<file path="config.mk">
export PLATFORM = ihp-sg13g2
export DESIGN_NAME = sipo_rx_ctrl
export DESIGN_NICKNAME = d
export VERILOG_FILES = /design/src/rtl/sipo_rx_pkg.sv /design/src/rtl/sipo_shift_en.sv /design/src/rtl/sipo_rx_ctrl.sv
export SDC_FILE = /design/constraint.sdc
export NUM_CORES = 1
export LEC_CHECK = 0
export ABC_AREA = 1
export BUFFER_PORTS_ARGS = -buffer_cell sg13g2_buf_2
export CAP_MARGIN = 20
export CORE_UTILIZATION = 41
export DETAILED_ROUTE_END_ITERATION = 10
export GPL_ROUTABILITY_DRIVEN = 0
export SLEW_MARGIN = 0
export SYNTH_ARGS = -nofsm -noshare
export SYNTH_HDL_FRONTEND = slang
export SYNTH_HIERARCHICAL = 1
export SYNTH_SLANG_ARGS = --single-unit
</file>
<file path="constraint.sdc">
create_clock -name clk -period 1.05 [get_ports clk]
set_clock_uncertainty 0.2 [all_clocks]
set_input_delay 0.105 -clock clk [delete_from_list [all_inputs] [get_ports clk]]
set_output_delay 0.105 -clock clk [all_outputs]
set_load 0.01 [all_outputs]
</file>
<file path="src/rtl/sipo_rx_pkg.sv">
// Shared types and constants for the serial-in/parallel-out receive controller.
// Latency: n/a (package only).
// Backpressure: n/a (package only).
package sipo_rx_pkg;

    // Default number of data bits per frame.
    localparam int WIDTH_DEF = 8;

    // Frame sequencer states; PARITY is only reachable when RX_PARITY_EN is defined.
    typedef enum logic [1:0] {
        IDLE   = 2'd0,
        DATA   = 2'd1,
        PARITY = 2'd2,
        STOP   = 2'd3
    } state_e;

    // Parity sense used by the receiver.
    typedef enum logic {
        PAR_EVEN = 1'b0,
        PAR_ODD  = 1'b1
    } parity_e;

    localparam parity_e RX_PARITY_TYPE = PAR_EVEN;

    // Returns 1 when the received parity bit disagrees with the data bits.
    // data_xor is the XOR reduction of the data word.
    function automatic logic parity_bad(input logic par_bit, input logic data_xor);
        return par_bit ^ data_xor ^ (RX_PARITY_TYPE == PAR_ODD);
    endfunction

endpackage

</file>
<file path="src/rtl/sipo_shift_en.sv">
// LSB-first shift register: new bits enter at the MSB and move toward bit 0.
// Latency: one clock per enabled shift.
// Backpressure: none; holds its contents whenever shift_en is low.
module sipo_shift_en
    import sipo_rx_pkg::*;
#(
    parameter int WIDTH = WIDTH_DEF
) (
    input  logic             clk,
    input  logic             rst_n,
    input  logic             shift_en,
    input  logic             din,
    output logic [WIDTH-1:0] q
);

    logic [WIDTH-1:0] q_q;

    // Shift one serial bit in at the top on each enabled clock.
    always_ff @(posedge clk or negedge rst_n) begin
        if (!rst_n) begin
            q_q <= '0;
        end else if (shift_en) begin
            q_q <= {din, q_q[WIDTH-1:1]};
        end
    end

    assign q = q_q;

endmodule

</file>
<file path="src/rtl/sipo_rx_ctrl.sv">
// Serial frame receiver: start + WIDTH data (+ parity with RX_PARITY_EN) + stop, committed to a valid/ready holding register.
// Latency: dout_valid rises 1 clk after the stop-bit sample; error pulses appear on the same clock.
// Backpressure: none upstream; a commit while dout is held unconsumed overwrites dout and pulses overrun.
module sipo_rx_ctrl
    import sipo_rx_pkg::*;
#(
    parameter int WIDTH = WIDTH_DEF,
    parameter int CNT_W = $clog2(WIDTH)
) (
    input  logic             clk,
    input  logic             rst,
    input  logic             bit_en,
    input  logic             sin,
    output logic [WIDTH-1:0] dout,
    output logic             dout_valid,
    input  logic             dout_ready,
    output logic             busy,
    output logic             frame_err,
    output logic             overrun
`ifdef RX_PARITY_EN
    ,
    output logic             par_err
`endif
);

    localparam logic [CNT_W-1:0] CNT_MAX = CNT_W'(WIDTH - 1);

`ifdef RX_PARITY_EN
    localparam state_e DATA_NEXT = PARITY;
`else
    localparam state_e DATA_NEXT = STOP;
`endif

    state_e           state_q, state_d;
    logic [CNT_W-1:0] cnt_q, cnt_d;
    logic [WIDTH-1:0] shreg;
    logic             shift_en;
    logic             stop_smp;
    logic             par_ok;
    logic             commit;

    logic [WIDTH-1:0] dout_q, dout_d;
    logic             valid_q, valid_d;
    logic             ferr_q;
    logic             ovr_q;
    logic             busy_q;

    // Data bits are captured only while in DATA on a bit strobe.
    assign shift_en = bit_en && (state_q == DATA);

    sipo_shift_en #(
        .WIDTH (WIDTH)
    ) u_shreg (
        .clk      (clk),
        .rst_n    (rst),
        .shift_en (shift_en),
        .din      (sin),
        .q        (shreg)
    );

    // Next-state and bit counter; nothing moves without a bit strobe.
    always_comb begin
        state_d = state_q;
        cnt_d   = cnt_q;
        if (bit_en) begin
            case (state_q)
                IDLE: begin
                    if (!sin) begin
                        state_d = DATA;
                        cnt_d   = '0;
                    end
                end
                DATA: begin
                    // Counter saturates at the last data bit rather than wrapping.
                    if (cnt_q == CNT_MAX) begin
                        state_d = DATA_NEXT;
                    end else begin
                        cnt_d = cnt_q + 1'b1;
                    end
                end
`ifdef RX_PARITY_EN
                PARITY: begin
                    state_d = STOP;
                end
`endif
                STOP: begin
                    state_d = IDLE;
                end
                default: begin
                    state_d = IDLE;
                end
            endcase
        end
    end

    // FSM state and bit counter registers.
    always_ff @(posedge clk or negedge rst) begin
        if (!rst) begin
            state_q <= IDLE;
            cnt_q   <= '0;
        end else begin
            state_q <= state_d;
            cnt_q   <= cnt_d;
        end
    end

    // The stop bit is being sampled on this clock.
    assign stop_smp = bit_en && (state_q == STOP);

`ifdef RX_PARITY_EN
    logic perr_q;
    logic par_err_q;

    // Latch the parity verdict when the parity bit is sampled; it is judged at the stop bit.
    always_ff @(posedge clk or negedge rst) begin
        if (!rst) begin
            perr_q <= 1'b0;
        end else if (bit_en && (state_q == PARITY)) begin
            perr_q <= parity_bad(sin, ^shreg);
        end
    end

    // Parity error is reported only when the frame was otherwise well formed.
    always_ff @(posedge clk or negedge rst) begin
        if (!rst) begin
            par_err_q <= 1'b0;
        end else begin
            par_err_q <= stop_smp && sin && perr_q;
        end
    end

    assign par_ok  = !perr_q;
    assign par_err = par_err_q;
`else
    assign par_ok = 1'b1;
`endif

    // A good stop bit with no parity fault delivers the word.
    assign commit = stop_smp && sin && par_ok;

    // Holding register: a commit always wins; otherwise a handshake empties it.
    always_comb begin
        dout_d  = dout_q;
        valid_d = valid_q;
        if (commit) begin
            dout_d  = shreg;
            valid_d = 1'b1;
        end else if (valid_q && dout_ready) begin
            valid_d = 1'b0;
        end
    end

    // Output holding register; runs every clock regardless of bit_en.
    always_ff @(posedge clk or negedge rst) begin
        if (!rst) begin
            dout_q  <= '0;
            valid_q <= 1'b0;
        end else begin
            dout_q  <= dout_d;
            valid_q <= valid_d;
        end
    end

    // One-clock error pulses and the registered busy flag.
    always_ff @(posedge clk or negedge rst) begin
        if (!rst) begin
            ferr_q <= 1'b0;
            ovr_q  <= 1'b0;
            busy_q <= 1'b0;
        end else begin
            ferr_q <= stop_smp && !sin;
            ovr_q  <= commit && valid_q && !dout_ready;
            busy_q <= (state_d != IDLE);
        end
    end

    assign dout       = dout_q;
    assign dout_valid = valid_q;
    assign frame_err  = ferr_q;
    assign overrun    = ovr_q;
    assign busy       = busy_q;

endmodule
</file>
; ---- Yosys cells after proc, flatten, opt, wreduce, memory -nomap -nowiden
; Cells that the tools add are included.
[classes]
n_mux = 9
n_addsub = 1
n_eq_ne = 5
n_reduce_logical = 14
[op_table]
columns = operator, count
row1 = 1-bit logical AND, 7
row2 = 2-bit two-way mux, 3
row3 = 3-bit two-way mux, 2
row4 = 3-bit case mux with 2 select lines, 1
row5 = 2-bit nonzero test, 3
row6 = 2-bit inequality test (second input constant), 2
row7 = 2-bit case mux with 2 select lines, 1
row8 = 4-bit AND reduction, 1
row9 = 3-bit by 1-bit adder with 3-bit output (second input constant), 1
row10 = 3-bit == test (second input constant), 1
row11 = 2-bit by 1-bit == test with 1-bit output (second input constant), 1
row12 = 2-bit == test (second input constant), 1
row13 = 1-bit zero test, 2
row14 = 2-bit zero test, 1
row15 = 1-bit two-way mux, 2
[word_totals]
register_bits = 25
word_cells = 37

; ---- Depth between registers and ports, before layout
; Gate-level depths: netlist of run 1.
[logic_depth]
depth_word = 5
depth_mapped = 7
ltp_nobuf = 7

; ---- Hierarchy
; Netlist of run 1, hierarchy kept.
[by_module_without_submodules]
columns = module, cells_per_inst, instances, area_each_um2, seq_area_each_um2
row1 = sipo_rx_ctrl, 81, 1, 1368.1, 832.8
row2 = sipo_shift_en, 34, 1, 704.0, 391.9

; ---- Worst setup path after synthesis of run 1
; No wires, ideal clock.
[synth_path]
path_kind = reg2reg
start = register state_q[0]
end = register dout_q[0], in the netlist dout[0]
setup_ns = 0.120
path_slack_ns = -0.011
arrival_ns = 0.741
period_less_slack_ns = 1.061
stages_incl_launch_ff = 6
path_cell_list = dfrbpq_1 inv_8 nor3_2 nand2_2 nand2_1 nand2_1
[synth_between]
elab_chain_len = 3
[synth_rtl]
columns = item, line
row1 = "start, declared", sipo_rx_ctrl.sv:34  ; state_e state_q, state_d;
row2 = "start signal, assigned", sipo_rx_ctrl.sv:102  ; state_q <= state_d;
row3 = 2-bit == test, sipo_rx_ctrl.sv:108  ; assign stop_smp = bit_en && (state_q == STOP);
row4 = 1-bit logical AND, sipo_rx_ctrl.sv:108
row5 = 1-bit logical AND, sipo_rx_ctrl.sv:139  ; assign commit = stop_smp && sin && par_ok;
row6 = "end signal, assigned", sipo_rx_ctrl.sv:159  ; dout_q <= dout_d;
row7 = "end, declared", sipo_rx_ctrl.sv:42  ; logic [WIDTH-1:0] dout_q, dout_d;
; Every way passes these cells.
; A chain may end at the register's enable or synchronous reset.

; ---- Final worst setup path of run 1
[layout_path]
start = register state_q[0]
end = register u_shreg.q_q[5], in the netlist u_shreg/q[5]
[layout_between]
elab_chain_len = 2
[layout_rtl]
columns = item, line
row1 = 2-bit by 1-bit == test with 1-bit output, sipo_rx_ctrl.sv:49  ; assign shift_en = bit_en && (state_q == DATA);
row2 = 1-bit logical AND, sipo_rx_ctrl.sv:49
row3 = net shift_en, sipo_rx_ctrl.sv:37  ; logic shift_en;
row4 = "end signal, assigned", sipo_shift_en.sv:23  ; q_q <= {din, q_q[WIDTH-1:1]};
row5 = "end, declared", sipo_shift_en.sv:16  ; logic [WIDTH-1:0] q_q;
; The timed path passes the listed nets, and every way through them passes these cells.

==> results of run 1 <==
## layer usage
metal / GRT usage, % / vias to the layer above / share of wire [%]
Metal1: - / 453 / -
Metal2: 10.7 / 337 / 55
Metal5: 0 / - / 0
Metal4: 0 / 0 / 1.0
Metal3: 6.63 / 8 / 44
## power breakdown
group	total, W	internal (W)	switching (W)
sequential	0.00152	0.00145	0.0000696
clock	0.000387	0.000184	0.000203
combinational	0.000203	0.000102	0.000100
total	0.00211	0.00174	0.000373
## worst min-delay path, delay by kind of cell
family	cells	cell delay (ns)
simple gates	2	0.11
buf+inv	1	0.09
## cell usage after synthesis
library cell | n | area, µm²
buf_2 | 1 | 9.07
inv_1 | 5 | 27.2
xor2_1 | 1 | 14.5
buf_16 | 1 | 45.4
nor3_2 | 2 | 32.7
nand2_1 | 36 | 261
nor2_1 | 6 | 43.5
dfrbpq_1 | 25 | 1220
nand3_1 | 12 | 109
nor2b_1 | 2 | 18.1
inv_8 | 1 | 18.1
nand2_2 | 17 | 185
inv_4 | 2 | 21.8
and2_1 | 1 | 9.07
o21ai_1 | 1 | 9.07
inv_16 | 1 | 34.5
a21oi_1 | 1 | 9.07
## logic make-up (layout without fill, tap and decap cells)
kind of cell	after synthesis	in the layout	share of synthesized area, %
simple gates	76	76	31.8
flops	25	25	59.1
buf+inv	11	48	7.53
compound gates	2	2	0.876
xor+xnor	1	1	0.701
## stage by stage
stage / instances / util [%] / worst slack (ns) / TNS [ns]
6_report: 152 / 51.1 / 0.0288 / 0
5_1_grt: 152 / 51.1 / -0.0359 / -0.369
4_1_cts: 151 / 50.4 / 0.00296 / 0
3_5_place_dp: 138 / 46.9 / 0.0258 / 0
3_3_place_gp: 138 / 46.9 / 0.0509 / 0
2_1_floorplan: 115 / - / 0.00729 / 0
## cell type report
cell class                      instances  area (µm²)  area share, %
Inverter                                9         102           4.14
Multi-Input combinational cell         79         695           28.3
Timing Repair Buffer                   31         343           14.0
Sequential cell                        25        1230           50.0
Clock buffer                            5        72.6           2.96
Clock inverter                          3        16.3          0.665
## registers in the layout, summed over array words and instances, names as in the netlist
| register | count |
|---|---|
| dout | 8 |
| cnt_q | 3 |
| dout_valid | 1 |
| overrun | 1 |
| state_q | 2 |
| busy | 1 |
| u_shreg/q | 8 |
| frame_err | 1 |
## worst min path at each step
stage,startpoint,to,slack (ns)
6_report,bit_en,state_q[1],-0.06
5_1_grt,bit_en,state_q[1],-0.07
4_1_cts,bit_en,state_q[1],-0.06
3_5_place_dp,dout_ready,overrun,0.04
3_3_place_gp,dout_ready,overrun,0.04
2_1_floorplan,dout_ready,overrun,-0.04
## timing repair
item / CTS / global route
setup buffers: 0 / 1
resized for setup: 0 / 5
setup endpoints to repair: 0 / 22
hold endpoints to repair: 10 / 3
==> results.md, run 1 <==
- Worst setup path start: state_q[0]
- Post-DP HPWL: between 2 and 2.5 mm
- Min Hold Slack: -0.0603 ns
- # rows: 18
- Cell variety after synth: 17
- Most used cell, CP: nand2_1
- CTS tree: built
- Fmax achieved: around 0.98 GHz
- Crit path depth: 5
- CP endpoint kind: flop
- Metal4 wire length: 32 µm
- Final worst-path cycle share: between 90% and 100%
- Arrival time at the worst endpoint: approximately 0.90 ns
- Worst-path cell chain: nand2_1 > nor2_1 > buf_8 > nand2_1 > nand2_2
- Register bit total from synthesis: 25
- Status: finished, violations left
- # diodes: 0
- Die Area: 11300 µm²
- Worst hold path type: input port to flop
- CP max stage delay: ~0.23 ns
- First-pass GRT wire length: 4.92 mm
- Failing checks: negative hold slack
- Pwr/cell area: ~860 nW/µm²
- Req. time, crit path: 0.93 ns
- Worst Path Max Fanout: 8
- Pins over their fanout limit: 0
- Nets: 156
- Final setup viols: 0
- Hold Buf Count CTS: 5
- FF-to-FF path depth: 5
- Routed Antenna Nets: 0
- Clock transition at path regs: 0.05 ns
- CP delay by family, top: simple AND/OR/NAND/NOR gates
- CTS sink count: 25
- Core area: between 4000 and 5000 µm²
- Final WL: ~3.1 mm
- H-tree depth: 2
- Least-Margin Pin Slew: approximately 0.22 ns
- Fraction of layout cells with a size suffix above 1: between 30% and 40%
- Synth warn: 4
- Critical path's slowest cell: dfrbpq_2
- Slew margin rel.: roughly 91%
- Initial antenna violation count: 0
- Cell area after synthesis: between 2000 and 2500 µm²
- Final Hold Vio Count: 4
- RSZ-0062 raised after global routing: yes
- Tapcells: 0
- Leakage: approximately 160 nW
- Hold Path Stages: 3
- CTS buffer count: 5
- Final Critical Period: 1.02 ns
- Clk buf depth: 2
- PortBufs: 16
- Worst vdd rail ir drop: about 6.5 mV
- Most common cell after layout, fill and taps aside: nand2_1
- Sequential fraction of the synthesis area: slightly below 60%
- I/O pin cnt: 17
- Die W: between 100 and 150 µm
- Wire length on Metal2: 1.69 mm
- Tot Pwr: roughly 0.0021 W
- Routed len/inst: 20.3 µm
- Total Routing Usage GR: ~4.2%
- Leading cell types in the layout, fill and taps excluded: nand2_1 (36), dfrbpq_1 (24), buf_2 (18)
- Max-cap violations: 0
- Root buffer cell: buf_4
- Die H: 106 µm
- Initial Util: 43.2%
- Worst reg2reg path endpoint: u_shreg/q[5]
- Total global routing overflow: 0
- 1st-pass router iterations: 3
- Synthesized area per cell: ~18 µm²
- Metal3 routed WL: roughly 1.4 mm
- Post-Syn Nets: 120
- DRC viols: 0
- Largest net degree at the start of global routing: 9
- Clock latency on the worst-skew pair: approximately 0.20 ns
- Slew Limit Fails: 0
- Synthesis-to-finish area growth: 18.5%
- Critical path endpoint: u_shreg/q[5]
- FILL cells: approximately 290
- CP startpoint kind: flop
- R2R Path Start: state_q[0]
- FF-to-FF setup slack: 0.03 ns
- Mapped Cells: between 100 and 150
- Number of DRC markers in iteration 0: between 40 and 50
- Number of vias per cell: approximately 5.3
- WS Path Type: flop to flop
- Worst Path Buf+Inv: 1
- Vias: between 700 and 800
- Fin area: approximately 2500 µm²
- Vias in the first global route: between 800 and 900
- Dpl cell area: ~2200 µm²
Note: power is estimated with default switching activity, not from simulation.
==> run 2, diff against run 1 <==
clock period = 1.1 ns   (was 1.05 ns; I/O delays follow)
==> run 2 against run 1 <==
Compared with the run above: the run still ends with negative hold slack unresolved; total power fell by 4.2%; register-to-register slack improved by 0.06 ns; final cell count fell by 1.3%; first-iteration DRC count fell by 6.5%; maximum frequency rose by 1.3%; setup slack improved by 0.063 ns; via count rose by 2.8%; worst hold slack got worse by 0.0023 ns; sequential share of layout area rose by 1.0 points; global-route usage rose by 0.11 points; critical path type unchanged; largest power group unchanged.
==> results.md, run 2 (synthesis results as in run 1) <==
- Die Area: ~11000 µm²
- Most used cell, CP: nand2_2
- Final Critical Period: ~1 ns
- Initial Util: 43.2%
- Switching Share: 18.1%
- Routed Antenna Nets: 0
- Min Hold Slack: -0.0627 ns
- Synthesis-to-finish area growth: 16.1%
- Root buffer cell: buf_4
- Arrival time at the worst endpoint: around 0.9 ns
- Hold Buf Count CTS: 4
- Die W: 106 µm
- Status: finished, violations left
- H-tree depth: 2
- Nets: 154
- Hold Path Stages: 3
- RSZ-0062 raised after global routing: no
- DRC viols: 0
- Max-cap violations: 0
- Final Hold Vio Count: 3
- Most common cell after layout, fill and taps aside: nand2_1
- Req. time, crit path: just under 1 ns
- Slew Limit Fails: 0
- Vias: between 800 and 900
- CP max stage delay: 0.23 ns
- Clock transition at path regs: around 0.050 ns
- Comb pwr share: about a tenth
- # rows: 18
- Leakage: 163 nW
- WS Path Type: flop to flop
- CP endpoint kind: flop
- Post-DP HPWL: roughly 2.4 mm
- Tapcells: 0
- Worst hold path type: input port to flop
- Final worst-path cycle share: 91.7%
- Sequential power share: approximately 72%
- Total Routing Usage GR: 4.31%
- Die H: 106 µm
- Routed len/inst: around 21 µm
- Final WL: between 3 and 4 mm
- CTS sink count: 25
- I/O pin cnt: 17
- Number of vias per cell: roughly 5.5
- Total global routing overflow: 0
- CP startpoint kind: flop
- # diodes: 0
- Least-Margin Pin Slew: 0.211 ns
- Switching power: ~0.00037 W
- Largest net degree at the start of global routing: 9
- Worst Path Max Fanout: 8
- Tot Pwr: 0.00202 W
- Worst vdd rail ir drop: between 8 and 9 mV
- Pint: roughly 0.0017 W
- Clk buf depth: 2
- Pwr/cell area: ~840 nW/µm²
- Vias in the first global route: approximately 800
- Pins over their fanout limit: 0
- Clock Power Share: about a fifth
- Core area: between 4000 and 5000 µm²
- First-pass GRT wire length: 5.01 mm
- Initial antenna violation count: 0
- Fraction of layout cells with a size suffix above 1: 32.7%
- Slew margin rel.: around nine tenths
- Setup TNS: 0 ns
- PortBufs: 16
- Clock latency on the worst-skew pair: 0.20 ns
- FF-to-FF path depth: 6
- Number of DRC markers in iteration 0: between 40 and 50
- Leading cell types in the layout, fill and taps excluded: nand2_1 (36), dfrbpq_1 (24), buf_2 (19)
- Failing checks: negative hold slack
- CTS buffer count: 5
- Final setup viols: 0
- Fmax achieved: 0.992 GHz
- Worst-path cell chain: nand2_1 > nor2_1 > buf_8 > inv_16 > nand2_2 > nand2_2
- 1st-pass router iterations: 4
- CTS tree: built
- Critical path's slowest cell: dfrbpq_2
-- run 2: changes by cell type in the layout (fill, tap and decap cells not counted), sizes merged --
cell / delta
dlygate4sd3: -1
buf: -1
-- run 2: path summary, 6_finish.rpt --
kind | start | to | slack [ns]
max | state_q[0] | u_shreg/q[6] | 0.09
min | bit_en | state_q[1] | -0.06
max reg2reg | state_q[0] | u_shreg/q[6] | 0.09
min reg2reg | cnt_q[2] | cnt_q[2] | 0.08
max in group asynchronous | rst | dout[0] | 0.15
min in group asynchronous | rst | state_q[0] | 0.29
-- run 2: per-stage QoR --
| stage | setup slack (ns) | instances | hold WS (ns) | cell area, µm² | utilization, % |
|---|---|---|---|---|---|
| 6_report | 0.0918 | 150 | -0.0627 | 2410 | 50.1 |
| 5_1_grt | 0.00994 | 150 | -0.0708 | 2410 | 50.1 |
| 4_1_cts | 0.0447 | 150 | -0.0714 | 2400 | 50.1 |
| 3_5_place_dp | 0.0622 | 138 | 0.0452 | 2250 | 46.9 |
| 3_3_place_gp | 0.0906 | 138 | 0.0417 | 2250 | 46.9 |
| 2_1_floorplan | 0.0393 | 115 | -0.0340 | 2070 | - |
-- run 2: cell type report --
cell class | count | area [µm²]
inverter | 9 | 102
fill | 279 | 2400
timing repair buffer | 29 | 298
clock inverter | 3 | 16.3
multi-input combinational | 79 | 691
clock buffer | 5 | 72.6
sequential | 25 | 1230
-- run 2: what timing repair did --
action	CTS	global route
setup endpoints to repair	0	17
gates resized for setup	0	1
setup buffers	0	0
endpoints found under the hold margin	9	3
-- run 2: critical path, delay by kind of cell, from the launching register on --
kind                   cells  cell delay, ns
buffers and inverters      2            0.17
DFF                        1            0.23
and+or+nand+nor            4            0.28
-- run 2: power groups by stage --
stage                     sequential, W  clock, W  combinational (W)
after global placement          0.00147         0           0.000180
after detailed placement        0.00147         0           0.000186
after global routing            0.00146  0.000428           0.000216
final                           0.00145  0.000377           0.000193
after floorplan                 0.00145         0           0.000139
after CTS                       0.00145  0.000391           0.000194
-- run 2: layer usage --
| metal | GRT usage (%) | vias to the layer above | share of wire (%) | wire [µm] |
|---|---|---|---|---|
| Metal2 | 12.1 | 357 | 57 | 1790 |
| Metal5 | 0 | - | 0.063 | 2 |
| Metal1 | - | 446 | - | - |
| Metal4 | 0 | 2 | 1.3 | 42 |
| Metal3 | 5.93 | 15 | 42 | 1320 |
==> run 3, diff against run 2 <==
MAX_ROUTING_LAYER = Metal4   (was default)
==> run 3 against run 2 <==
Compared with the run above: the run still ends with negative hold slack unresolved; combinational power about the same; largest cell class unchanged; largest power group unchanged; maximum frequency down 0.36%; worst hold slack better by 0.0013 ns; sequential cell count unchanged; highest routed layer is now Metal4; count of clock-buffer cells in the layout unchanged.
==> results.md, run 3 (synthesis results as in run 1) <==
- Worst vdd rail ir drop: roughly 8.4 mV
- Initial Util: between 40% and 50%
- Largest net degree at the start of global routing: 9
- I/O pin cnt: 17
- Failing checks: negative hold slack
- Clock transition at path regs: 0.05 ns
- Post-DP HPWL: 2.38 mm
- Status: finished, violations left
- CP delay by family, top: simple AND/OR/NAND/NOR gates
- FILL cells: 279
- Die H: between 100 and 150 µm
- Initial antenna violation count: 0
- Tapcells: 0
- DRC viols: 0
- Fmax achieved: 0.988 GHz
- Clk buf depth: 2
- Final setup viols: 0
- Final Critical Period: 1.01 ns
- Final worst-path cycle share: about nine tenths
- Number of vias per cell: ~5.6
- FF-to-FF setup slack: just under 0.09 ns
- Final Hold Vio Count: 3
- Worst-path cell chain: nand2_1 > buf_1 > inv_1 > nand2_1 > nand2_1 > nand2_1 > nand2_1
- Routed len/inst: about 21 µm
- Critical path's slowest cell: dfrbpq_2
- PortBufs: 16
- Clock latency on the worst-skew pair: 0.20 ns
- CTS tree: built
- Total Routing Usage GR: around 6.0%
- Vias: about 840
- Fraction of layout cells with a size suffix above 1: between 30 and 40%
- Setup TNS: 0 ns
- Dpl ws: 0.0622 ns
- Total global routing overflow: 0
- Tot Pwr: 0.00202 W
- Routed Antenna Nets: 0
- Metal4 usage: 0%
- Synthesis-to-finish area growth: 16.1%
- Slew margin rel.: about nine tenths
- Most common cell after layout, fill and taps aside: nand2_1
- Hold Buf Count CTS: 4
- CP max stage delay: between 0.2 and 0.25 ns
- First-pass GRT wire length: roughly 5.0 mm
- Most used cell, CP: nand2_1
- Core area: about 4800 µm²
- Nets: approximately 150
- WS Path Type: flop to flop
- Min Hold Slack: -0.0613 ns
- Pins over their fanout limit: 0
- Footprint of the multi-input gates: between 600 and 700 µm²
- H-tree depth: 2
- GRT Max-Usage Layer: Metal2
- CP endpoint kind: flop
- Die Area: 11300 µm²
- CTS sink count: 25
- Req. time, crit path: around 0.98 ns
- Arrival time at the worst endpoint: 0.89 ns
- Pwr/cell area: approximately 840 nW/µm²
- Register area: 1230 µm²
- # diodes: 0
- Worst Path Buf+Inv: 2
- Number of DRC markers in iteration 0: between 40 and 50
- # rows: 18
- Max-cap violations: 0
- Leading cell types in the layout, fill and taps excluded: nand2_1 (36), dfrbpq_1 (24), buf_2 (19)
- Final WL: ~3.2 mm
- 1st-pass router iterations: 4
- CTS buffer count: 5
- Metal3 global-route usage: under 10%
- CP startpoint kind: flop
- Least-Margin Pin Slew: around 0.21 ns
- Final worst setup slack: about 0.09 ns
- RSZ-0062 raised after global routing: no
- Worst Path Max Fanout: 3
- Worst hold path type: input port to flop
- Die W: 106 µm
- Leakage: between 150 and 200 nW
- Slew Limit Fails: 0
- Vias in the first global route: just over 800
- Metal2 usage: between 10% and 20%
- Root buffer cell: buf_4
run 3: cell counts in the layout (fill, tap and decap cells not counted):
Identical to the previous run, type by type.
run 3: path summary, 6_finish.rpt:
| kind | start | end | cells past startpoint |
|---|---|---|---|
| max in group asynchronous | rst | dout[0] | 3 |
| hold / removal | bit_en | state_q[1] | 3 |
| hold reg to reg | cnt_q[2] | cnt_q[2] | 2 |
| min in group asynchronous | rst | state_q[0] | 2 |
| setup reg to reg | state_q[0] | cnt_q[0] | 7 |
| setup / recovery | state_q[0] | cnt_q[0] | 7 |
run 3: worst reg2reg max path: cells and delay by family (launching register included):
family / cells / stage delay (ns)
AND/OR/NAND/NOR: 5 / 0.31
buffers and inverters: 2 / 0.15
flip-flops: 1 / 0.23
run 3: what timing repair did:
action                     CTS  global route
setup buffers                0             0
setup endpoints to repair    0            17
gates resized for setup      0             1
hold endpoints to repair     9             3
run 3: through the flow:
step           area (µm²)  std cells  util, %  hold WS [ns]
5_1_grt              2410        150     50.1       -0.0707
2_1_floorplan        2070        115        -       -0.0340
4_1_cts              2400        150     50.1       -0.0714
6_report             2410        150     50.1       -0.0613
3_5_place_dp         2250        138     46.9        0.0452
3_3_place_gp         2250        138     46.9        0.0417
run 3: layout make-up:
cell class | count | share of cell area [%]
clock buffer | 5 | 3.02
inverter | 9 | 4.22
timing repair buffer | 29 | 12.4
sequential | 25 | 51.0
clock inverter | 3 | 0.679
multi-input combinational | 79 | 28.7
run 3: per-layer routing:
metal   up-vias  wire length [µm]
Metal5        -                 0
Metal1      447                 -
Metal2      379              1780
Metal3       12              1340
Metal4        0                38
run 3: where the power goes:
part | switching (W) | internal [W]
clock network | 0.000200 | 0.000176
registers | 0.0000673 | 0.00139
logic | 0.0000993 | 0.0000943
total | 0.000367 | 0.00166
